The PDK used here is IHP SG13G2 with a modified .lib file: the timing, capacitance and power values were changed, while the .lef, .gds and wire RC files are unchanged. All results below are for the modified .lib, and differ from what the original PDK gives.

$ cat config.mk
export PLATFORM = ihp-sg13g2
export DESIGN_NAME = x2050_gstat_flat
export DESIGN_NICKNAME = d
export VERILOG_FILES = /design/src/rtl/x2050_gstat_pkg.sv /design/src/rtl/x2050_gstat_if.sv /design/src/rtl/x2050_gstat_gtest.sv /design/src/rtl/x2050_gstat.sv /design/src/flat_wrapper.sv
export SDC_FILE = /design/constraint.sdc
export NUM_CORES = 1
export LEC_CHECK = 0
export ABC_AREA = 1
export BUFFER_PORTS_ARGS = -buffer_cell sg13g2_buf_2
export CORE_AREA = 18 18 81 84
export CTS_CLUSTER_SIZE = 5
export DETAILED_ROUTE_END_ITERATION = 7
export DIE_AREA = 0 0 99 102
export LIB_FILES = /design/modified/sg13g2_stdcell_typ_1p20V_25C.lib
export PLACE_DENSITY_LB_ADDON = 0.3
export SLEW_MARGIN = 20
export SYNTH_ARGS = -nofsm -noshare
export SYNTH_HDL_FRONTEND = slang
export SYNTH_SLANG_ARGS = --single-unit
export TNS_END_PERCENT = 1
$ cat constraint.sdc
create_clock -name i_clk -period 2.9 [get_ports i_clk]
set_clock_uncertainty 0.05 [all_clocks]
set_input_delay 0.58 -clock i_clk [delete_from_list [all_inputs] [get_ports i_clk]]
set_output_delay 0.58 -clock i_clk [all_outputs]
set_load 0.02 [all_outputs]
$ cat src/rtl/x2050_gstat_pkg.sv
// Shared constants for the G-register status / length-loop block:
// FSM state encodings, branch-test select codes and exhaustion chain codes.
package x2050_gstat_pkg;

    typedef enum logic [1:0] {
        ST_IDLE = 2'd0,
        ST_RUN  = 2'd1,
        ST_LAST = 2'd2,
        ST_DONE = 2'd3
    } gstate_e;

    // Branch test select codes (control word gtest field)
    localparam logic [2:0] GT_NONE  = 3'd0;
    localparam logic [2:0] GT_G1Z   = 3'd1;
    localparam logic [2:0] GT_G2Z   = 3'd2;
    localparam logic [2:0] GT_BOTHZ = 3'd3;
    localparam logic [2:0] GT_G1S   = 3'd4;
    localparam logic [2:0] GT_G2S   = 3'd5;
    localparam logic [2:0] GT_ANYS  = 3'd6;
    localparam logic [2:0] GT_LAST  = 3'd7;

    // Exhaustion source select
    localparam logic [1:0] CH_NONE = 2'd0;
    localparam logic [1:0] CH_G1   = 2'd1;
    localparam logic [1:0] CH_G2   = 2'd2;
    localparam logic [1:0] CH_ANY  = 2'd3;

    localparam logic [7:0] ITER_MAX = 8'hFF;

    // True when the latched sign(s) picked by the chain code show a borrow.
    function automatic logic chain_exhausted(input logic [1:0] chain,
                                             input logic       g1s,
                                             input logic       g2s);
        logic ex;
        case (chain)
            CH_G1:   ex = g1s;
            CH_G2:   ex = g2s;
            CH_ANY:  ex = g1s | g2s;
            default: ex = 1'b0;
        endcase
        return ex;
    endfunction

endpackage

$ cat src/rtl/x2050_gstat_if.sv
// Control/status bundle between the ROS sequencer (master) and the
// G-status block (slave).
interface x2050_gstat_if;
    logic       i_ros_advance;
    logic       i_io_mode;
    logic [7:0] i_g_reg;
    logic       i_g1_sign;
    logic       i_g2_sign;
    logic [2:0] i_gtest;
    logic       i_start;
    logic       i_abort;
    logic [1:0] i_chain;
    logic       o_branch;
    logic       o_g1_zero;
    logic       o_g2_zero;
    logic [1:0] o_state;
    logic       o_busy;
    logic       o_last;
    logic       o_done;
    logic [7:0] o_iter;

    modport master (
        output i_ros_advance, i_io_mode, i_g_reg, i_g1_sign, i_g2_sign,
               i_gtest, i_start, i_abort, i_chain,
        input  o_branch, o_g1_zero, o_g2_zero, o_state, o_busy, o_last,
               o_done, o_iter
    );

    modport slave (
        input  i_ros_advance, i_io_mode, i_g_reg, i_g1_sign, i_g2_sign,
               i_gtest, i_start, i_abort, i_chain,
        output o_branch, o_g1_zero, o_g2_zero, o_state, o_busy, o_last,
               o_done, o_iter
    );
endinterface

$ cat src/rtl/x2050_gstat_gtest.sv
// G status latch (nibble-zero and sign flags) plus the branch test mux.
// Latches are frozen during I/O mode cycles and between advances.
module x2050_gstat_gtest
    import x2050_gstat_pkg::*;
(
    input  logic       clk_i,
    input  logic       rst_n_i,
    input  logic       advance_i,
    input  logic       io_mode_i,
    input  logic [7:0] g_reg_i,
    input  logic       g1_sign_i,
    input  logic       g2_sign_i,
    input  logic [2:0] gtest_i,
    input  logic       is_last_i,
    output logic       branch_o,
    output logic       g1_zero_o,
    output logic       g2_zero_o,
    output logic       g1_sign_o,
    output logic       g2_sign_o
);

    logic g1z_q, g2z_q, g1s_q, g2s_q;
    logic sample;

    assign sample = advance_i & ~io_mode_i;

    // Capture G status on qualified advances only
    always_ff @(posedge clk_i or negedge rst_n_i) begin
        if (!rst_n_i) begin
            g1z_q <= 1'b0;
            g2z_q <= 1'b0;
            g1s_q <= 1'b0;
            g2s_q <= 1'b0;
        end else if (sample) begin
            g1z_q <= (g_reg_i[7:4] == 4'h0);
            g2z_q <= (g_reg_i[3:0] == 4'h0);
            g1s_q <= g1_sign_i;
            g2s_q <= g2_sign_i;
        end
    end

    // Branch test select
    always_comb begin
        branch_o = 1'b0;
        case (gtest_i)
            GT_G1Z:   branch_o = g1z_q;
            GT_G2Z:   branch_o = g2z_q;
            GT_BOTHZ: branch_o = g1z_q & g2z_q;
            GT_G1S:   branch_o = g1s_q;
            GT_G2S:   branch_o = g2s_q;
            GT_ANYS:  branch_o = g1s_q | g2s_q;
            GT_LAST:  branch_o = is_last_i;
            default:  branch_o = 1'b0;
        endcase
    end

    assign g1_zero_o = g1z_q;
    assign g2_zero_o = g2z_q;
    assign g1_sign_o = g1s_q;
    assign g2_sign_o = g2s_q;

endmodule

$ cat src/rtl/x2050_gstat.sv
// G-register status and length-controlled loop sequencer. The loop runs
// until the latched sign(s) chosen by i_chain show a borrow, then walks
// LAST -> DONE -> IDLE one advance at a time. o_iter counts RUN advances.
module x2050_gstat
    import x2050_gstat_pkg::*;
(
    input  logic          i_clk,
    input  logic          i_reset_n,
    x2050_gstat_if.slave  bus
);

    gstate_e    state_q, state_d;
    logic [7:0] iter_q, iter_d;
    logic       g1s, g2s;
    logic       is_last;

    assign is_last = (state_q == ST_LAST);

    x2050_gstat_gtest u_gtest (
        .clk_i     (i_clk),
        .rst_n_i   (i_reset_n),
        .advance_i (bus.i_ros_advance),
        .io_mode_i (bus.i_io_mode),
        .g_reg_i   (bus.i_g_reg),
        .g1_sign_i (bus.i_g1_sign),
        .g2_sign_i (bus.i_g2_sign),
        .gtest_i   (bus.i_gtest),
        .is_last_i (is_last),
        .branch_o  (bus.o_branch),
        .g1_zero_o (bus.o_g1_zero),
        .g2_zero_o (bus.o_g2_zero),
        .g1_sign_o (g1s),
        .g2_sign_o (g2s)
    );

    // State and iteration counter registers
    always_ff @(posedge i_clk or negedge i_reset_n) begin
        if (!i_reset_n) begin
            state_q <= ST_IDLE;
            iter_q  <= 8'h00;
        end else begin
            state_q <= state_d;
            iter_q  <= iter_d;
        end
    end

    // Next-state and counter update; abort outranks everything.
    // Exhaustion looks at the latch value from before this edge.
    always_comb begin
        state_d = state_q;
        iter_d  = iter_q;
        if (bus.i_ros_advance) begin
            if (bus.i_abort) begin
                state_d = ST_IDLE;
            end else begin
                case (state_q)
                    ST_IDLE: begin
                        if (bus.i_start) begin
                            state_d = ST_RUN;
                            iter_d  = 8'h00;
                        end
                    end
                    ST_RUN: begin
                        if (iter_q != ITER_MAX)
                            iter_d = iter_q + 8'd1;
                        if (chain_exhausted(bus.i_chain, g1s, g2s))
                            state_d = ST_LAST;
                    end
                    ST_LAST: state_d = ST_DONE;
                    ST_DONE: state_d = ST_IDLE;
                    default: state_d = ST_IDLE;
                endcase
            end
        end
    end

    assign bus.o_state = state_q;
    assign bus.o_busy  = (state_q == ST_RUN) || (state_q == ST_LAST);
    assign bus.o_last  = is_last;
    assign bus.o_done  = (state_q == ST_DONE);
    assign bus.o_iter  = iter_q;

endmodule

$ cat src/flat_wrapper.sv
// flat-port wrapper written by rule: the top's interface ports become plain ports
module x2050_gstat_flat import x2050_gstat_pkg::*;
  (i_clk, i_reset_n, bus_i_ros_advance, bus_i_io_mode, bus_i_g_reg, bus_i_g1_sign, bus_i_g2_sign, bus_i_gtest, bus_i_start, bus_i_abort, bus_i_chain, bus_o_branch, bus_o_g1_zero, bus_o_g2_zero, bus_o_state, bus_o_busy, bus_o_last, bus_o_done, bus_o_iter);
  x2050_gstat_if bus_i ();
  input  logic i_clk;
  input  logic i_reset_n;
  input wire logic [$bits(bus_i.i_ros_advance)-1:0] bus_i_ros_advance;
  input wire logic [$bits(bus_i.i_io_mode)-1:0] bus_i_io_mode;
  input wire logic [$bits(bus_i.i_g_reg)-1:0] bus_i_g_reg;
  input wire logic [$bits(bus_i.i_g1_sign)-1:0] bus_i_g1_sign;
  input wire logic [$bits(bus_i.i_g2_sign)-1:0] bus_i_g2_sign;
  input wire logic [$bits(bus_i.i_gtest)-1:0] bus_i_gtest;
  input wire logic [$bits(bus_i.i_start)-1:0] bus_i_start;
  input wire logic [$bits(bus_i.i_abort)-1:0] bus_i_abort;
  input wire logic [$bits(bus_i.i_chain)-1:0] bus_i_chain;
  output wire logic [$bits(bus_i.o_branch)-1:0] bus_o_branch;
  output wire logic [$bits(bus_i.o_g1_zero)-1:0] bus_o_g1_zero;
  output wire logic [$bits(bus_i.o_g2_zero)-1:0] bus_o_g2_zero;
  output wire logic [$bits(bus_i.o_state)-1:0] bus_o_state;
  output wire logic [$bits(bus_i.o_busy)-1:0] bus_o_busy;
  output wire logic [$bits(bus_i.o_last)-1:0] bus_o_last;
  output wire logic [$bits(bus_i.o_done)-1:0] bus_o_done;
  output wire logic [$bits(bus_i.o_iter)-1:0] bus_o_iter;
  assign bus_i.i_ros_advance = bus_i_ros_advance;
  assign bus_i.i_io_mode = bus_i_io_mode;
  assign bus_i.i_g_reg = bus_i_g_reg;
  assign bus_i.i_g1_sign = bus_i_g1_sign;
  assign bus_i.i_g2_sign = bus_i_g2_sign;
  assign bus_i.i_gtest = bus_i_gtest;
  assign bus_i.i_start = bus_i_start;
  assign bus_i.i_abort = bus_i_abort;
  assign bus_i.i_chain = bus_i_chain;
  assign bus_o_branch = bus_i.o_branch;
  assign bus_o_g1_zero = bus_i.o_g1_zero;
  assign bus_o_g2_zero = bus_i.o_g2_zero;
  assign bus_o_state = bus_i.o_state;
  assign bus_o_busy = bus_i.o_busy;
  assign bus_o_last = bus_i.o_last;
  assign bus_o_done = bus_i.o_done;
  assign bus_o_iter = bus_i.o_iter;
  x2050_gstat u_core (.i_clk(i_clk), .i_reset_n(i_reset_n), .bus(bus_i));
endmodule
$ cat ihp-sg13g2_excerpts/config.mk
# Some lines of ihp-sg13g2/config.mk
# The design's config.mk overrides what is set with ?=.
export DONT_USE_CELLS += \
sg13g2_lgcp_1 \
sg13g2_sighold \
sg13g2_slgcp_1 \
sg13g2_dfrbp_2
export IO_PLACER_V ?= Metal2
export IO_PLACER_H ?= Metal3
export MIN_ROUTING_LAYER    ?= Metal2
export MAX_ROUTING_LAYER    ?= Metal5
$ cat ihp-sg13g2_excerpts/tech.lef
# Some lines of ihp-sg13g2/lef/sg13g2_tech.lef
LAYER Metal1
  TYPE ROUTING ;
  DIRECTION HORIZONTAL ;
  PITCH 0.42 ;
  WIDTH 0.16 ;
END Metal1
LAYER Metal2
  TYPE ROUTING ;
  DIRECTION VERTICAL ;
  PITCH 0.48 ;
  WIDTH 0.20 ;
END Metal2
LAYER Metal3
  TYPE ROUTING ;
  DIRECTION HORIZONTAL ;
  PITCH 0.42 ;
  WIDTH 0.20 ;
END Metal3
LAYER Metal4
  TYPE ROUTING ;
  DIRECTION VERTICAL ;
  PITCH 0.48 ;
  WIDTH 0.20 ;
END Metal4
LAYER Metal5
  TYPE ROUTING ;
  DIRECTION HORIZONTAL ;
  PITCH 0.42 ;
  WIDTH 0.20 ;
END Metal5
# Some lines of ihp-sg13g2/lef/sg13g2_stdcell.lef
SITE CoreSite
  CLASS CORE ;
  SIZE 0.48 BY 3.78 ;
END CoreSite
$ cat ihp-sg13g2_excerpts/setRC.tcl
# Some lines of ihp-sg13g2/setRC.tcl
# kohm/um and pF/um, for estimates until the routed wires are extracted.
set_layer_rc -layer Metal2 -resistance 2.53519E-03 -capacitance 1.69121E-04
set_layer_rc -layer Metal3 -resistance 1.54329E-03 -capacitance 1.82832E-04
set_layer_rc -layer Metal4 -resistance 6.31424E-04 -capacitance 1.66454E-04
set_layer_rc -layer Metal5 -resistance 6.84051E-04 -capacitance 8.57431E-05
set_wire_rc -signal -resistance 2.07259E-03 -capacitance 1.73072E-04
set_wire_rc -clock -resistance 2.48603E-03 -capacitance 1.44812E-04
$ cat ihp-sg13g2_excerpts/modified/cells.lib
/* Modified .lib (not the original IHP SG13G2 values) */
/* An excerpt, not the whole library; the values are the modified ones that the flow read. It holds,
   for a selection of cell families, the type with the most instances after synthesis of the first
   run. It also covers part of the worst setup path after layout of the first run. Some of that
   path's arcs have their delay table, with only the index points near the path's slews and loads.
   The other tables are samples, cut to their first index points. Everything else is left out. */
/* /design/modified/sg13g2_stdcell_typ_1p20V_25C.lib (modified) */
library (sg13g2_stdcell_typ_1p20V_25C) {
  delay_model : table_lookup;
  capacitive_load_unit (1,pf);
  leakage_power_unit : "1pW";
  time_unit : "1ns";
  voltage_unit : "1V";
  nom_voltage : 1.2;
  power_lut_template (POWER_7x7ds1) {
    variable_1 : input_transition_time;
    variable_2 : total_output_net_capacitance;
  }
  lu_table_template (TIMING_DELAY_7x7ds1) {
    variable_1 : input_net_transition;
    variable_2 : total_output_net_capacitance;
  }
  power_lut_template (passive_POWER_7x1ds1) {
    variable_1 : input_transition_time;
  }
  cell (sg13g2_a21oi_1) {
    area : 9.072;
    cell_leakage_power : 90.4368;
    pin (Y) {
      direction : "output";
      function : "!((A1*A2)+B1)";
      timing () {
        related_pin : "A1";
        timing_sense : negative_unate;
        timing_type : combinational;
        cell_rise (TIMING_DELAY_7x7ds1) {
          index_1 ("0.0186, 0.0966");
          index_2 ("0.001, 0.0234");
          values ( \
            "0.07834, 0.298434", \
            "0.121322, 0.352641" \
          );
        }
      }
    }
    pin (A1) {
      direction : "input";
      capacitance : 0.00409893;
    }
    pin (A2) {
      direction : "input";
      capacitance : 0.00414731;
    }
    pin (B1) {
      direction : "input";
      capacitance : 0.00391447;
    }
  }
  cell (sg13g2_and4_1) {
    area : 14.5152;
    cell_leakage_power : 142.794;
    pin (X) {
      direction : "output";
      function : "(A*B*C*D)";
      timing () {
        related_pin : "A";
        timing_sense : positive_unate;
        timing_type : combinational;
        cell_rise (TIMING_DELAY_7x7ds1) {
          index_1 ("0.0186, 0.0966");
          index_2 ("0.001, 0.0234");
          values ( \
            "0.13654, 0.23598", \
            "0.172632, 0.272896" \
          );
        }
      }
    }
    pin (A) {
      direction : "input";
      capacitance : 0.00336507;
    }
    pin (B) {
      direction : "input";
      capacitance : 0.00354402;
    }
    pin (C) {
      direction : "input";
      capacitance : 0.00353749;
    }
    pin (D) {
      direction : "input";
      capacitance : 0.00354879;
    }
  }
  cell (sg13g2_buf_1) {
    area : 7.2576;
    cell_leakage_power : 98.1821;
    pin (X) {
      direction : "output";
      function : "A";
    }
    pin (A) {
      direction : "input";
      capacitance : 0.00262553;
    }
  }
  cell (sg13g2_buf_2) {
    area : 9.072;
    pin (X) {
      direction : "output";
      function : "A";
      timing () {
        related_pin : "A";
        timing_sense : positive_unate;
        timing_type : combinational;
        cell_rise (TIMING_DELAY_7x7ds1) {
          index_1 ("0.0966, 0.174");
          index_2 ("0.001, 0.0468, 0.078");
          values ( \
            "0.104729, 0.18449, 0.233453", \
            "0.131861, 0.21328, 0.262319" \
          );
        }
      }
    }
    pin (A) {
      direction : "input";
      capacitance : 0.00303834;
    }
  }
  cell (sg13g2_dfrbpq_1) {
    area : 48.9888;
    cell_leakage_power : 285.889;
    pin (Q) {
      direction : "output";
      function : "IQ";
      timing () {
        related_pin : "CLK";
        timing_sense : non_unate;
        timing_type : rising_edge;
        cell_rise (TIMING_DELAY_7x7ds1) {
          index_1 ("0.0966, 0.174");
          index_2 ("0.001, 0.0234, 0.039");
          values ( \
            "0.288886, 0.386956, 0.45167", \
            "0.327132, 0.425023, 0.48972" \
          );
        }
      }
    }
    pin (CLK) {
      direction : "input";
      capacitance : 0.00412682;
      internal_power () {
        rise_power (passive_POWER_7x1ds1) {
          index_1 ("0.0186, 0.0966, 0.174");
          values ( \
            "0.0113782, 0.0109803, 0.0110075" \
          );
        }
      }
    }
    pin (D) {
      direction : "input";
      capacitance : 0.00211523;
    }
    pin (RESET_B) {
      direction : "input";
      capacitance : 0.00757912;
    }
    ff (IQ,IQN) {
      clear : "RESET_B'";
      clocked_on : "CLK";
      next_state : "D";
    }
  }
  cell (sg13g2_inv_1) {
    area : 5.4432;
    cell_leakage_power : 35.2818;
    pin (Y) {
      direction : "output";
      function : "!(A)";
      timing () {
        related_pin : "A";
        timing_sense : negative_unate;
        timing_type : combinational;
        cell_fall (TIMING_DELAY_7x7ds1) {
          index_1 ("0.0966, 0.174, 0.3294");
          index_2 ("0.001, 0.0234, 0.039");
          values ( \
            "0.0634947, 0.18856, 0.248771", \
            "0.0806509, 0.243032, 0.313875", \
            "0.102349, 0.324544, 0.415933" \
          );
        }
      }
    }
    pin (A) {
      direction : "input";
      capacitance : 0.00389973;
    }
  }
  cell (sg13g2_mux2_1) {
    area : 18.144;
    cell_leakage_power : 150.267;
    pin (X) {
      direction : "output";
      function : "(!S*A0)+(S*A1)";
      timing () {
        related_pin : "A0";
        timing_sense : positive_unate;
        timing_type : combinational;
        cell_rise (TIMING_DELAY_7x7ds1) {
          index_1 ("0.0186, 0.0966");
          index_2 ("0.001, 0.0234, 0.039");
          values ( \
            "0.115088, 0.217964, 0.282628", \
            "0.166823, 0.270183, 0.334988" \
          );
        }
      }
    }
    pin (A0) {
      direction : "input";
      capacitance : 0.00328105;
    }
    pin (A1) {
      direction : "input";
      capacitance : 0.00340384;
    }
    pin (S) {
      direction : "input";
      capacitance : 0.00595937;
    }
  }
  cell (sg13g2_nand2_1) {
    area : 7.2576;
    cell_leakage_power : 45.4975;
    pin (Y) {
      direction : "output";
      function : "!(A*B)";
      internal_power () {
        related_pin : "B";
        rise_power (POWER_7x7ds1) {
          index_1 ("0.0186, 0.0966, 0.174");
          index_2 ("0.001, 0.0234");
          values ( \
            "0.00199488, 0.00214576", \
            "0.00183887, 0.00200654", \
            "0.00195784, 0.00194348" \
          );
        }
      }
    }
    pin (A) {
      direction : "input";
      capacitance : 0.00343426;
    }
    pin (B) {
      direction : "input";
      capacitance : 0.00354396;
    }
  }
  cell (sg13g2_nand2b_1) {
    area : 9.072;
    pin (Y) {
      direction : "output";
      function : "!(!A_N*B)";
      timing () {
        related_pin : "B";
        timing_sense : negative_unate;
        timing_type : combinational;
        cell_rise (TIMING_DELAY_7x7ds1) {
          index_1 ("0.0966, 0.174, 0.3294");
          index_2 ("0.001, 0.0234");
          values ( \
            "0.0806024, 0.206095", \
            "0.101907, 0.259458", \
            "0.130371, 0.343109" \
          );
        }
      }
    }
    pin (A_N) {
      direction : "input";
      capacitance : 0.00266819;
    }
    pin (B) {
      direction : "input";
      capacitance : 0.00360019;
    }
  }
  cell (sg13g2_nor2_1) {
    area : 7.2576;
    cell_leakage_power : 76.2896;
    pin (Y) {
      direction : "output";
      function : "!(A+B)";
      timing () {
        related_pin : "B";
        timing_sense : negative_unate;
        timing_type : combinational;
        cell_rise (TIMING_DELAY_7x7ds1) {
          index_1 ("0.0966, 0.174, 0.3294");
          index_2 ("0.001, 0.0234");
          values ( \
            "0.082812, 0.288527", \
            "0.100357, 0.335758", \
            "0.124302, 0.41871" \
          );
        }
      }
      internal_power () {
        related_pin : "B";
        rise_power (POWER_7x7ds1) {
          index_1 ("0.0186, 0.0966");
          index_2 ("0.001, 0.0234, 0.039");
          values ( \
            "0.00259791, 0.00308382, 0.00308673", \
            "0.00250089, 0.00278923, 0.00283054" \
          );
        }
      }
    }
    pin (A) {
      direction : "input";
      capacitance : 0.00413532;
    }
    pin (B) {
      direction : "input";
      capacitance : 0.00396992;
    }
  }
  cell (sg13g2_o21ai_1) {
    area : 9.072;
    cell_leakage_power : 82.316;
    pin (Y) {
      direction : "output";
      function : "!((A1+A2)*B1)";
      timing () {
        related_pin : "A1";
        timing_sense : negative_unate;
        timing_type : combinational;
        cell_rise (TIMING_DELAY_7x7ds1) {
          index_1 ("0.0186, 0.0966");
          index_2 ("0.001, 0.0234, 0.039");
          values ( \
            "0.126999, 0.424891, 0.62887", \
            "0.181162, 0.486461, 0.690977" \
          );
        }
      }
    }
    pin (A1) {
      direction : "input";
      capacitance : 0.00485503;
    }
    pin (A2) {
      direction : "input";
      capacitance : 0.00481046;
    }
    pin (B1) {
      direction : "input";
      capacitance : 0.00462187;
    }
  }
  cell (sg13g2_xnor2_1) {
    area : 14.5152;
    cell_leakage_power : 130.494;
    pin (Y) {
      direction : "output";
      function : "!(A^B)";
      timing () {
        related_pin : "A";
        timing_sense : non_unate;
        timing_type : combinational;
        cell_rise (TIMING_DELAY_7x7ds1) {
          index_1 ("0.0186, 0.0966");
          index_2 ("0.001, 0.0234, 0.039");
          values ( \
            "0.0620116, 0.212513, 0.315036", \
            "0.0934091, 0.249185, 0.352122" \
          );
        }
      }
    }
    pin (A) {
      direction : "input";
      capacitance : 0.00826403;
    }
    pin (B) {
      direction : "input";
      capacitance : 0.00747982;
    }
  }
}
The following results are with the modified .lib, not the original.
=== Word-level counts from Yosys, hierarchy flattened ===
Index checks and enable logic that the tools add are counted.

* Bitwise operators: 5
* Reduce and logical (&&, ||, !) cells: 7
* Equality and inequality tests: 18
* Add/subtract/negate cells: 1
* Multiplexer cells: 12

{| class="wikitable"
|+ Operator list
! kind !! number
|-
| 8-bit 2-to-1 mux || 2
|-
| 8-bit case mux with 2 select lines || 1
|-
| 3-bit == test (second input constant) || 4
|-
| 8-bit by 1-bit adder with 8-bit output (second input constant) || 1
|-
| 2-bit == test (second input constant) || 4
|-
| 4-bit zero test || 2
|-
| 8-bit != test (second input constant) || 1
|-
| 2-bit case mux with 4 select lines || 1
|-
| 1-bit case mux with 7 select lines || 1
|-
| 3-bit by 2-bit == test with 1-bit output (second input constant) || 2
|-
| 2-bit 2-to-1 mux || 3
|-
| 5-bit AND reduction || 1
|-
| 2-bit by 1-bit == test with 1-bit output (second input constant) || 2
|-
| 3-bit by 1-bit == test with 1-bit output (second input constant) || 1
|-
| 1-bit 2-to-1 mux || 3
|-
| 3-bit by 2-bit != test with 1-bit output (second input constant) || 1
|-
| 3-bit != test (second input constant) || 1
|-
| 1-bit case mux with 3 select lines || 1
|-
| 3-bit AND reduction || 1
|-
| 1-bit AND || 2
|-
| 2-bit zero test || 1
|-
| 2-bit by 1-bit != test with 1-bit output (second input constant) || 1
|-
| 2-bit != test (second input constant) || 1
|-
| 1-bit inverter || 2
|-
| 3 further kinds || 3
|}

* Word-level logic and storage cells: 49
* Input bits: 21
* Output and inout bits: 16
* Flip-flop bits (word level): 14

=== Longest topological paths before layout ===
Gate-level depths: netlist of the first run.

* Depth in word-level cells: 8
* Mapped depth: 8

=== By module ===
Synthesis of the first run repeated with hierarchy kept, for this count alone.

* Cell total of the unflattened synthesis: 117
* Area, all modules: 1525.9 um2

{| class="wikitable"
|+ By module, submodules not included
! module !! sequential area each (um2) !! times used !! cells each !! area each (um2)
|-
| x2050_gstat || 489.9 || 1 || 83 || 1066.8
|-
| x2050_gstat_gtest || 196.0 || 1 || 34 || 459.0
|}

=== Worst setup path after synthesis of the first run ===
No wires, ideal clock.

* Path type: flip-flop to flip-flop
* From: reg u_core.iter_q[0] (netlist: u_core.bus.o_iter[0])
* To: reg u_core.iter_q[5] (netlist: u_core.bus.o_iter[5])
* Path buffers: 0
* Setup time: 192 ps
* Data required time: 2658 ps
* Clock period less this slack: 2204 ps
* Data arrival time: 1961 ps
* Path slack: 696 ps
* Cell stages (with the launch flop): 7
* Path through: dfrbpq_1 -> nand3_1 -> nor3_2 -> nand4_1 -> nand2_2 -> nand2_1 -> nand2_1

* Longest elaborated chain between the ends: 3
* Elaborated cells between the ends (all ways): 6
* Classes of those cells: 1 x add/sub; 2 x eq/ne; 2 x mux; 1 x reduce/logical

{| class="wikitable"
|+ RTL lines
! element !! line !! text
|-
| from (decl) || x2050_gstat.sv:13 || <nowiki>logic [7:0] iter_q, iter_d;</nowiki>
|-
| from (signal assigned) || x2050_gstat.sv:43 || <nowiki>iter_q <= iter_d;</nowiki>
|-
| 8-bit by 1-bit adder with 8-bit output or 8-bit != test (tied branches) || x2050_gstat.sv:65, x2050_gstat.sv:64 ||
|-
| 8-bit 2-to-1 mux or 2-bit by 1-bit != test with 1-bit output (tied branches) || n/a ||
|-
| 8-bit case mux with 2 select lines or 5-bit AND reduction (tied branches) || n/a ||
|}

Parallel ways exist; a longest one is shown, timed or not. The select of a mux whose other input is x is not followed.
A chain may end at the register's enable or synchronous reset.

=== Worst setup path in the final report of the first run ===
* From: reg u_core.state_q[0] (netlist: u_core.bus.o_state[0])
* To: out bus_o_busy

* Longest elaborated chain between the ends: 2
* Elaborated cells between the ends (all ways): 3
* Classes of those cells: 2 x eq/ne; 1 x reduce/logical

{| class="wikitable"
|+ RTL lines
! element !! line !! text
|-
| from (decl) || x2050_gstat.sv:12 || <nowiki>gstate_e state_q, state_d;</nowiki>
|-
| from (signal assigned) || x2050_gstat.sv:42 || <nowiki>state_q <= state_d;</nowiki>
|-
| 2-bit by 1-bit == test with 1-bit output or 2-bit == test (tied branches) || x2050_gstat.sv:78 || <nowiki>assign bus.o_busy = (state_q == ST_RUN) || (state_q == ST_LAST);</nowiki>
|-
| 1-bit logical OR (*) || x2050_gstat.sv:78 ||
|-
| to (decl) || flat_wrapper.sv:20 || <nowiki>output wire logic [$bits(bus_i.o_busy)-1:0] bus_o_busy;</nowiki>
|}

Mark *: on every way between the ends. The rest lies on a longest branch, timed or not.

=== Cells and area after synthesis of the first run, for the excerpt's cell types ===
{| class="wikitable"
|+ Cells by type
! library cell !! number !! area of all instances (um2)
|-
| nand2_1 || 28 || 203.2
|-
| dfrbpq_1 || 14 || 685.8
|-
| inv_1 || 13 || 70.8
|-
| nor2_1 || 11 || 79.8
|-
| mux2_1 || 4 || 72.6
|-
| a21oi_1 || 4 || 36.3
|-
| nand2b_1 || 4 || 36.3
|-
| o21ai_1 || 2 || 18.1
|-
| and4_1 || 1 || 14.5
|-
| xnor2_1 || 1 || 14.5
|-
| buf_1 || 1 || 7.3
|-
| other types (9) || 24 || 241.3
|-
| total || 107 || 1480.6
|}

=== Slew, load and delay along the final worst setup path of the first run ===
Extracted parasitics: loads include the wires, and delays are computed at the effective capacitance, not at the whole load.

* Path type: flip-flop to output port
* Launch clock arrival: 0.2198 ns

{| class="wikitable"
|+ Arc by arc
! library cell !! timing arc !! edge in and out !! wire delay to the input (ns) !! input transition (ns) !! output load (pF) !! arc delay (ns) !! output arrival (ns)
|-
| dfrbpq_1 || CLK to Q || rise to rise || 0.0000 || 0.1140 || 0.0187 || 0.3748 || 0.5946
|-
| inv_1 || A to Y || rise to fall || 0.0003 || 0.1246 || 0.0223 || 0.2011 || 0.7960
|-
| nor2_1 || B to Y || fall to rise || 0.0002 || 0.1629 || 0.0148 || 0.2403 || 1.0365
|-
| inv_1 || A to Y || rise to fall || 0.0002 || 0.2205 || 0.0341 || 0.3199 || 1.3566
|-
| nand2b_1 || B to Y || fall to rise || 0.0003 || 0.2374 || 0.0102 || 0.1878 || 1.5446
|-
| buf_2 || A to X || rise to rise || 0.0001 || 0.1421 || 0.0230 || 0.1592 || 1.7039
|}

* Data arrival time: 1.7042 ns
* Data required time: 2.2700 ns
* Path slack: 0.5658 ns

The following results are with the modified .lib, not the original.
==> impl_results.md, run 1 <==
- Status: finished clean
- Die ar.: 10100 sq um
- Drt total wl: 3.25 mm
- Detail Route Antenna Nets: 0
- CTS sink count: 14
- Ant. Diodes: 0
- Largest buffer count on any clock path: 2
- Tap cells: 0
- Final hold vios: 0
- Drt initial violations: 45
- Final #Nets: 170
- Logic pwr share: 25.9%
- Row count: 17
- Detailed Routing Iterations Pass 1: 4
- Mean Syn Cell Area: 13.8 sq um
- Yosys Warn Count: 1
- Mapped cell area: 1480 sq um
- Maxcap violations: 0
- Vias in the first global route: 864
- Hold/Removal Path Class: reg2reg
- IR Drop Worst-Case VDD: 2.56 mV
- Num CTS Buffers: 3
- P_sw: 142 uW
- Reg power frac: 58.5%
- Worst slew margin: 83.2%
- Pwr dens: 291 nW/um^2
- Slowest-stage cell, CP: dfrbpq_1
- Clock share of power: 15.6%
- First-pass GRT wire length: 5.35 mm
- Yosys top cell by area: dfrbpq_1
- Syn_nets: 128
- Slew at the pin closest to its max-slew limit: 0.422 ns
- Commonest non-fill, non-tap cell in the layout: buf_2
- Sequential fraction of the synthesis area: 46.3%
- CP Class: reg2out
- Gr usage total: 4.83%
- Commonest non-fill, non-tap cells in the layout: buf_2 (39), nand2_1 (28), dfrbpq_1 (14)
- CP dominant cell by count: inv_1
- DR vias/cell: 5.40
- Cells along the critical path: inv_1 -> nor2_1 -> inv_1 -> nand2b_1 -> buf_2
- Area growth syn-to-layout: 24.4%
- RSZ-0062 raised after global routing: no
- Seq cells post-synth: 14
- Grt ovf: 0
- Initial antenna violation count: 0
- Max Fanout on Critical Path: 7
- LEAKAGE: 136 nW
- Buffers on Ports: 36
- Final Critical Period: 2.33 ns
- Max incr delay on CP: 0.37 ns
- Synth cell types: 20
- Largest net degree at the start of global routing: 9
- Switching portion of total power: 26.5%
- Hpwl dp: 2.77 mm
- # DRC: 0
- Crit. End Element: primary output
- Cts hold-fix bufs: 0
- Fin. max-slew vios: 0
- Die H: 102 um
- WP data required: 2.27 ns
- Top-area cell type share of the netlist area: 46.3%
- Vias: 794
- Critical Path Start Type: flop
- Post-DR wirelength/cell: 22.1 um
- Total negative slack: 0 ns
- Die Wd: 99 um
- CTS tree: built
- Tot Pwr: 535 uW
- Max-fanout violation count: 0
- GPL Wtd Cong: 0.551
- Worst skew pair latency: 0.22 ns
- Postcts setup bufs: 0
- Worst path top cell family by delay: buffers and inverters
- # IOs: 37
- Worst endpoint data arrival time: 1.70 ns
- Final setup fails: 0
- Fmax: 0.428 GHz
- Int Pwr: 393 uW
- Resize count post-CTS: 0
- Fin crit share: 80.5%
- Placeable core area: 4010 sq um
- Worst-path clk slew: 0.11 ns
- Mapped Cells: 107
- Synth top area cells: dfrbpq_1 (46%), nand2_1 (14%), nand3_1 (5.5%), nor2_1 (5.4%), mux2_1 (4.9%)
- Htree depth: 1
- Worst Path Buf+Inv: 3
- Root Driver: buf_2
- Share of cells above drive strength 1: 27.9%
- Initial Utilization: 36.9%
-- metal layers --
layer	vias up	GRT usage, %	wire length [um]
Metal5	-	0	0
Metal1	440	-	-
Metal2	336	11.9	1680
Metal3	18	7.77	1460
Metal4	0	0	111
-- cells in the mapped netlist (all sizes together) --
library cell / n
nor2b: 1
nand3: 9
and2: 1
mux2: 4
o21ai: 2
and4: 1
nor4: 2
a21oi: 4
nand2: 29
dfrbpq: 14
inv: 13
nor3: 6
xnor2: 1
nand4: 2
nor2: 11
nand3b: 2
nand2b: 4
buf: 1
-- state kept, by name (all words and copies together) (netlist names) --
register and count:
u_core.bus.o_state 2, u_core.u_gtest.g1_zero_o 1, u_core.u_gtest.g2_zero_o 1, u_core.u_gtest.g1_sign_o 1
u_core.u_gtest.g2_sign_o 1, u_core.bus.o_iter 8
-- logic make-up after synthesis --
family          count (synthesis)  synth area share [%]
compound gates                  6                  3.68
xor+xnor                        1                 0.980
buf+inv                        14                  5.27
flops                          14                  46.3
mux                             4                  4.90
simple gates                   68                  38.8
-- worst register-to-register path: stages, from the launching register on --
cell and delay, ns:
dfrbpq_1 0.40, nand3_1 0.35, nor3_2 0.31, nand4_1 0.22, buf_1 0.20, nand2_2 0.16
nand2_1 0.13, nand2_1 0.09
-- worst paths after layout --
path | from | to | slack [ns] | cells past startpoint
max in group asynchronous | i_reset_n | u_core.bus.o_iter[5] | 1.71 | 2
hold / removal | u_core.bus.o_iter[7] | u_core.bus.o_iter[7] | 0.50 | 2
hold reg to reg | u_core.bus.o_iter[7] | u_core.bus.o_iter[7] | 0.50 | 2
setup reg to reg | u_core.bus.o_iter[0] | u_core.bus.o_iter[5] | 0.81 | 7
setup / recovery | u_core.bus.o_state[0] | bus_o_busy | 0.57 | 5
min in group asynchronous | i_reset_n | u_core.u_gtest.g1_sign_o | 0.69 | 1
-- layout make-up --
type	instances	area [sq um]
fill	249	2170
sequential	14	686
inverter	13	70.8
timing repair buffer	38	341
multi-input combinational	79	717
clock buffer	3	27.2
-- per-stage QoR --
| step | utilization [%] | setup slack, ns | std cells | hold WS [ns] | instance area (sq um) |
|---|---|---|---|---|---|
| floorplan | - | 0.696 | 107 | 0.441 | 1480 |
| global placement | 45.2 | 0.893 | 144 | 0.471 | 1810 |
| detailed placement | 45.2 | 0.820 | 144 | 0.468 | 1810 |
| CTS | 45.9 | 0.545 | 147 | 0.512 | 1840 |
| global route | 45.9 | 0.416 | 147 | 0.543 | 1840 |
| finish | 45.9 | 0.566 | 147 | 0.501 | 1840 |
-- power groups by stage --
stage                     registers [mW]  logic [mW]  clock network (mW)
after CTS                          0.313       0.141              0.0870
after floorplan                    0.329      0.0679                   0
after global routing               0.315       0.151              0.0938
after global placement             0.321       0.137                   0
final                              0.313       0.139              0.0836
after detailed placement           0.321       0.140                   0
No activity file was read; power rests on OpenSTA's default activity.
==> run 2, diff against run 1 <==
==> constraint.sdc (replaced) <==
create_clock -name i_clk -period 2.18 [get_ports i_clk]
set_clock_uncertainty 0.05 [all_clocks]
set_input_delay 0.436 -clock i_clk [delete_from_list [all_inputs] [get_ports i_clk]]
set_output_delay 0.436 -clock i_clk [all_outputs]
set_load 0.02 [all_outputs]
The following results are with the modified .lib, not the original.
==> run 2 against run 1 <==
  * Global-route usage down 0.073 points
  * Count of clock-buffer cells in the layout grew 1
  * Register-to-register slack lost 0.53 ns
  * Clock power increased by 44%
  * Sequential power grew 35%
  * Critical path depth up 1
  * Power grew 38%
  * Core utilization is 1.2 points higher
  * First-iteration DRC count is 4.4% lower
==> impl_results.md, run 2 (synthesis results as in run 1) <==
- GPL Wtd Cong: 0.541 (was 0.551)
- Design Area, Final: 1890 sq um (was 1840 sq um)
- Drt total wl: 3.30 mm (was 3.25 mm)
- Row count: 17 (unchanged)
- Critical Path Start Type: flop (unchanged)
- Placeable core area: 4010 sq um (unchanged)
- Slowest-stage cell, CP: dfrbpq_2 (was dfrbpq_1)
- Detail Route Antenna Nets: 0 (unchanged)
- Register area: 693 sq um (was 686 sq um)
- Maxcap violations: 0 (unchanged)
- Tap cells: 0 (unchanged)
- Slew at the pin closest to its max-slew limit: 0.376 ns (was 0.422 ns)
- Top Metal Used: Metal4 (unchanged)
- Final setup fails: 0 (unchanged)
- Initial Utilization: 36.9% (unchanged)
- DR vias/cell: 5.61 (was 5.40)
- Area growth syn-to-layout: 27.6% (was 24.4%)
- Share of cells above drive strength 1: 30.3% (was 27.9%)
- Fin. max-slew vios: 0 (unchanged)
- Largest net degree at the start of global routing: 9 (unchanged)
- Hold/Removal Path Class: in2reg (was reg2reg)
- Final hold vios: 0 (unchanged)
- Final #Nets: 174 (was 170)
- Fill count: 247 (was 249)
- Worst slew margin: 85.0% (was 83.2%)
- CP Class: reg2out (unchanged)
- Ant. Diodes: 0 (unchanged)
- Routed wl Metal3: 1.60 mm (was 1.46 mm)
- Postcts setup bufs: 0 (unchanged)
- Switching portion of total power: 26.5% (about the same)
- Detailed Routing Iterations Pass 1: 4 (unchanged)
- Final Critical Period: 2.00 ns
- Max incr delay on CP: 0.36 ns (was 0.37 ns)
- Buffers on Ports: 36 (unchanged)
- Status: finished clean (unchanged)
- Largest buffer count on any clock path: 2 (unchanged)
- WP data required: 1.69 ns (was 2.27 ns)
- Die H: 102 um (unchanged)
- RSZ-0062 raised after global routing: no (unchanged)
- Vias in the first global route: 850 (was 864)
- Int Pwr: 541 uW (was 393 uW)
- Resize count post-CTS: 0 (unchanged)
- Gr usage total: 4.76% (was 4.83%)
- Placed Area: 1850 sq um (was 1810 sq um)
- Commonest non-fill, non-tap cell in the layout: buf_2 (unchanged)
- Worst endpoint data arrival time: 1.51 ns (was 1.70 ns)
- Post-DR wirelength/cell: 21.7 um (was 22.1 um)
- WL Metal2: 1.64 mm (was 1.68 mm)
- Commonest non-fill, non-tap cells in the layout: buf_2 (39), nand2_1 (28), inv_1 (13) (was buf_2 (39), nand2_1 (28), dfrbpq_1 (14))
- Tot Pwr: 737 uW (was 535 uW)
- Grt ovf: 0 (unchanged)
- Die Wd: 99 um (unchanged)
- Reg power frac: 57.2% (was 58.5%)
- Clock share of power: 16.3% (was 15.6%)
- Cells along the critical path: inv_1 -> nor2_1 -> nand2b_1 -> nand2b_1 -> a21oi_1 -> buf_2 (was inv_1 -> nor2_1 -> inv_1 -> nand2b_1 -> buf_2)
- Area taken by multi-input logic gates: 720 sq um (was 717 sq um)
- Htree depth: 1 (unchanged)
- First-pass GRT wire length: 5.26 mm (was 5.35 mm)
- Root Driver: buf_2 (unchanged)
- Total negative slack: 0 ns (unchanged)
- LEAKAGE: 133 nW (was 136 nW)
- Worst-path clk slew: 0.11 ns (about the same)
- CTS sink count: 14 (unchanged)
- Hold WS: 0.420 ns (was 0.501 ns)
- Largest register FFs: 8 (unchanged)
- Vias: 852 (was 794)
- Fin crit share: 91.6%
- P_sw: 195 uW (was 142 uW)
- Max Fanout on Critical Path: 4 (was 7)
- # IOs: 37 (unchanged)
- Pwr dens: 390 nW/um^2 (was 291 nW/um^2)
- CP dominant cell by count: nand2b_1 (was inv_1)
- # DRC: 0 (unchanged)
- Die ar.: 10100 sq um (unchanged)
- IR Drop Worst-Case VDD: 4.58 mV (was 2.56 mV)
- Worst skew pair latency: 0.22 ns (about the same)
- Num CTS Buffers: 3 (unchanged)
- CTS tree: built (unchanged)
- Cts hold-fix bufs: 0 (unchanged)
- Max-fanout violation count: 0 (unchanged)
- Hpwl dp: 2.72 mm (was 2.77 mm)
- Initial antenna violation count: 0 (unchanged)
- Fmax: 0.501 GHz
- Logic pwr share: 26.5% (was 25.9%)
- Drt initial violations: 43 (was 45)
- Crit. End Element: primary output (unchanged)
- Metal4 wire length: 60 um (was 111 um)
## run 2: cell count changes in the layout (fill, tap and decap cells not counted), sizes merged
cell,before,now
buf,41,46
## run 2: per-stage QoR
step | utilization [%] | worst slack [ns] | instances
2_1_floorplan | - | 0.0430 | 107
3_3_place_gp | 46.1 | 0.325 | 148
3_5_place_dp | 46.1 | 0.295 | 148
4_1_cts | 47.0 | 0.106 | 152
5_1_grt | 47.1 | 0.0611 | 152
6_report | 47.1 | 0.183 | 152
## run 2: cell type report
class | count | area share, %
Multi-Input combinational cell | 79 | 38.1
Clock buffer | 4 | 1.83
Inverter | 13 | 3.75
Timing Repair Buffer | 42 | 19.6
Sequential cell | 14 | 36.7
## run 2: critical path: cells and delay by family (launching register included)
| kind | cells | cell delay [ns] |
|---|---|---|
| AOI/OAI and AO/OA | 1 | 0.15 |
| buffers and inverters | 2 | 0.32 |
| DFF | 1 | 0.36 |
| and+or+nand+nor | 3 | 0.47 |
## run 2: metal layers
layer / vias up / GRT usage (%)
Metal1: 451 / -
Metal2: 383 / 11.6
Metal3: 18 / 7.77
Metal4: 0 / 0
Metal5: - / 0
## run 2: final timing paths
kind / startpoint / end / slack, ns / depth (start not counted)
worst max-delay path: u_core.bus.o_state[1] / bus_o_branch / 0.18 / 6
worst min-delay path: bus_i_g1_sign / u_core.u_gtest.g1_sign_o / 0.42 / 2
worst max register to register: u_core.bus.o_iter[0] / u_core.bus.o_iter[6] / 0.28 / 6
worst min register to register: u_core.bus.o_iter[2] / u_core.bus.o_iter[2] / 0.48 / 2
max in group asynchronous: i_reset_n / u_core.bus.o_iter[2] / 1.07 / 2
min in group asynchronous: i_reset_n / u_core.u_gtest.g2_zero_o / 0.51 / 1
## run 2: power by group through the flow
| stage | Sequential (mW) | Clock, mW | Combinational, mW |
|---|---|---|---|
| floorplan | 0.440 | 0 | 0.0899 |
| global placement | 0.430 | 0 | 0.193 |
| detailed placement | 0.430 | 0 | 0.195 |
| CTS | 0.419 | 0.125 | 0.195 |
| global route | 0.425 | 0.133 | 0.209 |
| finish | 0.422 | 0.120 | 0.195 |
==> run 3, diff against run 2 <==
--- a/config.mk
+++ b/config.mk
@@ -7,11 +7,13 @@
 export LEC_CHECK = 0
 export ABC_AREA = 1
 export BUFFER_PORTS_ARGS = -buffer_cell sg13g2_buf_2
+export CAP_MARGIN = 10
 export CORE_AREA = 18 18 81 84
 export CTS_CLUSTER_SIZE = 5
 export DETAILED_ROUTE_END_ITERATION = 7
 export DIE_AREA = 0 0 99 102
 export LIB_FILES = /design/modified/sg13g2_stdcell_typ_1p20V_25C.lib
+export MAX_ROUTING_LAYER = Metal4
 export PLACE_DENSITY_LB_ADDON = 0.3
 export SLEW_MARGIN = 20
 export SYNTH_ARGS = -nofsm -noshare
The following results are with the modified .lib, not the original.
==> run 3 against run 2 <==
  * Setup slack improved by 0.011 ns
  * Die area did not move
  * Sequential power about the same
  * Clock power barely moved
  * Power hardly changed
  * Sequential share of layout area is the same
  * Critical endpoint unchanged
  * Count of clock-buffer cells in the layout stayed put
  * Register-to-register slack about the same
  * Non-clock buffer count unchanged
  * Combinational power hardly changed
  * Routed wire length unchanged
  * Fmax is 0.54% higher
  * Critical path type unchanged
  * Highest routed layer unchanged
  * Largest power group unchanged
==> impl_results.md, run 3 (synthesis results as in run 1) <==
- GR Layer Usage Metal3: 7.77% (unchanged)
- Placeable core area: 4010 sq um (unchanged)
- Hpwl dp: 2.72 mm (unchanged)
- # DRC: 0 (unchanged)
- Share of cells above drive strength 1: 30.3% (unchanged)
- Hold/Removal Path Class: in2reg (unchanged)
- CTS tree: built (unchanged)
- Worst-path clk slew: 0.11 ns (about the same)
- WP data required: 1.69 ns (about the same)
- Die H: 102 um (unchanged)
- Vias in the first global route: 856 (was 850)
- Worst r2r path cells: 6 (unchanged)
- Die ar.: 10100 sq um (unchanged)
- Maxcap violations: 0 (unchanged)
- Total negative slack: 0 ns (unchanged)
- Post-DR wirelength/cell: 21.7 um (unchanged)
- Worst endpoint data arrival time: 1.50 ns (was 1.51 ns)
- Final setup fails: 0 (unchanged)
- Die Wd: 99 um (unchanged)
- IR Drop Worst-Case VDD: 4.59 mV (was 4.58 mV)
- Critical Path Start Type: flop (unchanged)
- Largest register FFs: 8 (unchanged)
- Crit. End Element: primary output (unchanged)
- GR Layer Usage Metal2: 11.6% (unchanged)
- Cts hold-fix bufs: 0 (unchanged)
- Worst slew margin: 85.0% (about the same)
- Final Critical Period: 1.99 ns (was 2.00 ns)
- First-pass GRT wire length: 5.26 mm (unchanged)
- DR vias/cell: 5.55 (was 5.61)
- Gr usage total: 6.57% (was 4.76%)
- Commonest non-fill, non-tap cells in the layout: buf_2 (39), nand2_1 (28), inv_1 (13) (unchanged)
- Pwr dens: 390 nW/um^2 (about the same)
- Fmax: 0.503 GHz (was 0.501 GHz)
- Dpl cells: 148 (unchanged)
- RSZ-0062 raised after global routing: no (unchanged)
- Initial Utilization: 36.9% (unchanged)
- Status: finished clean (unchanged)
- Vias: 844 (was 852)
- Worst skew pair latency: 0.22 ns (about the same)
- CP Class: reg2out (unchanged)
- Final std cells w/o fill: 152 (unchanged)
- Drt total wl: 3.30 mm (unchanged)
- Most used routing layer: Metal2 (unchanged)
- Max Fanout on Critical Path: 4 (unchanged)
- Commonest non-fill, non-tap cell in the layout: buf_2 (unchanged)
- Largest buffer count on any clock path: 2 (unchanged)
- Ant. Diodes: 0 (unchanged)
- Detail Route Antenna Nets: 0 (unchanged)
- # IOs: 37 (unchanged)
- Final #Nets: 174 (unchanged)
- Flop2flop setup slack: 0.27 ns (was 0.28 ns)
- GPL Wtd Cong: 0.675 (was 0.541)
- Metal4 GRT Util: 0% (unchanged)
- Max-fanout violation count: 0 (unchanged)
- Grt ovf: 0 (unchanged)
- Drt initial violations: 38 (was 43)
- CTS sink count: 14 (unchanged)
- Final hold vios: 0 (unchanged)
- Num CTS Buffers: 3 (unchanged)
- Row count: 17 (unchanged)
- Htree depth: 1 (unchanged)
- Largest net degree at the start of global routing: 9 (unchanged)
- Area growth syn-to-layout: 27.6% (unchanged)
- Buffers on Ports: 36 (unchanged)
- Initial antenna violation count: 0 (unchanged)
- LEAKAGE: 133 nW (unchanged)
- Detailed Routing Iterations Pass 1: 4 (unchanged)
- Fin. max-slew vios: 0 (unchanged)
- Slew at the pin closest to its max-slew limit: 0.377 ns (was 0.376 ns)
- Root Driver: buf_2 (unchanged)
- Fin crit share: 91.1% (was 91.6%)
- Hold path depth: 2 (unchanged)
- Tap cells: 0 (unchanged)
## run 3: cell counts in the layout (fill, tap and decap cells not counted)
No cell type changed its count.
## run 3: path summary, 6_finish.rpt
kind / startpoint / end
setup / recovery: u_core.bus.o_state[1] / bus_o_branch
hold / removal: bus_i_g1_sign / u_core.u_gtest.g1_sign_o
setup reg to reg: u_core.bus.o_iter[0] / u_core.bus.o_iter[6]
hold reg to reg: u_core.bus.o_iter[2] / u_core.bus.o_iter[2]
max in group asynchronous: i_reset_n / u_core.bus.o_iter[2]
min in group asynchronous: i_reset_n / u_core.u_gtest.g2_zero_o
## run 3: cell type report
type / count / area, sq um
inverter: 13 / 70.8
clock buffer: 4 / 34.5
multi-input combinational: 79 / 720
fill: 247 / 2120
timing repair buffer: 42 / 370
sequential: 14 / 693
## run 3: worst max-delay path, stage by stage (launching register included)
cell and delay (ns):
dfrbpq_2 0.36, inv_1 0.16, nor2_1 0.18, nand2b_1 0.18
nand2b_1 0.11, a21oi_1 0.14, buf_2 0.16
## run 3: routing by layer
metal / share of wire [%] / routed length (um)
Metal3: 48 / 1590
Metal4: 1.8 / 58
Metal5: 0 / 0
Metal2: 50 / 1650
## run 3: timing repair
item,CTS,global route
gates resized for setup,0,2
setup buffers,0,0
setup endpoints to repair,0,1
## run 3: report_power, final
part           internal [mW]  total (mW)  switching, mW
sequential             0.397       0.422         0.0247
combinational         0.0905       0.195          0.104
clock                 0.0537       0.120         0.0658
total                  0.541       0.736          0.195
## run 3: metrics by stage
stage               area [sq um]  total power, mW  hold WS (ns)  utilization (%)  worst slack, ns
CTS                         1880            0.740         0.406             47.0            0.106
detailed placement          1850            0.625         0.448             46.1            0.295
finish                      1890            0.736         0.420             47.1            0.194
floorplan                   1490            0.530         0.441                -           0.0430
global route                1890            0.767         0.397             47.1           0.0611
global placement            1850            0.622         0.447             46.1            0.325
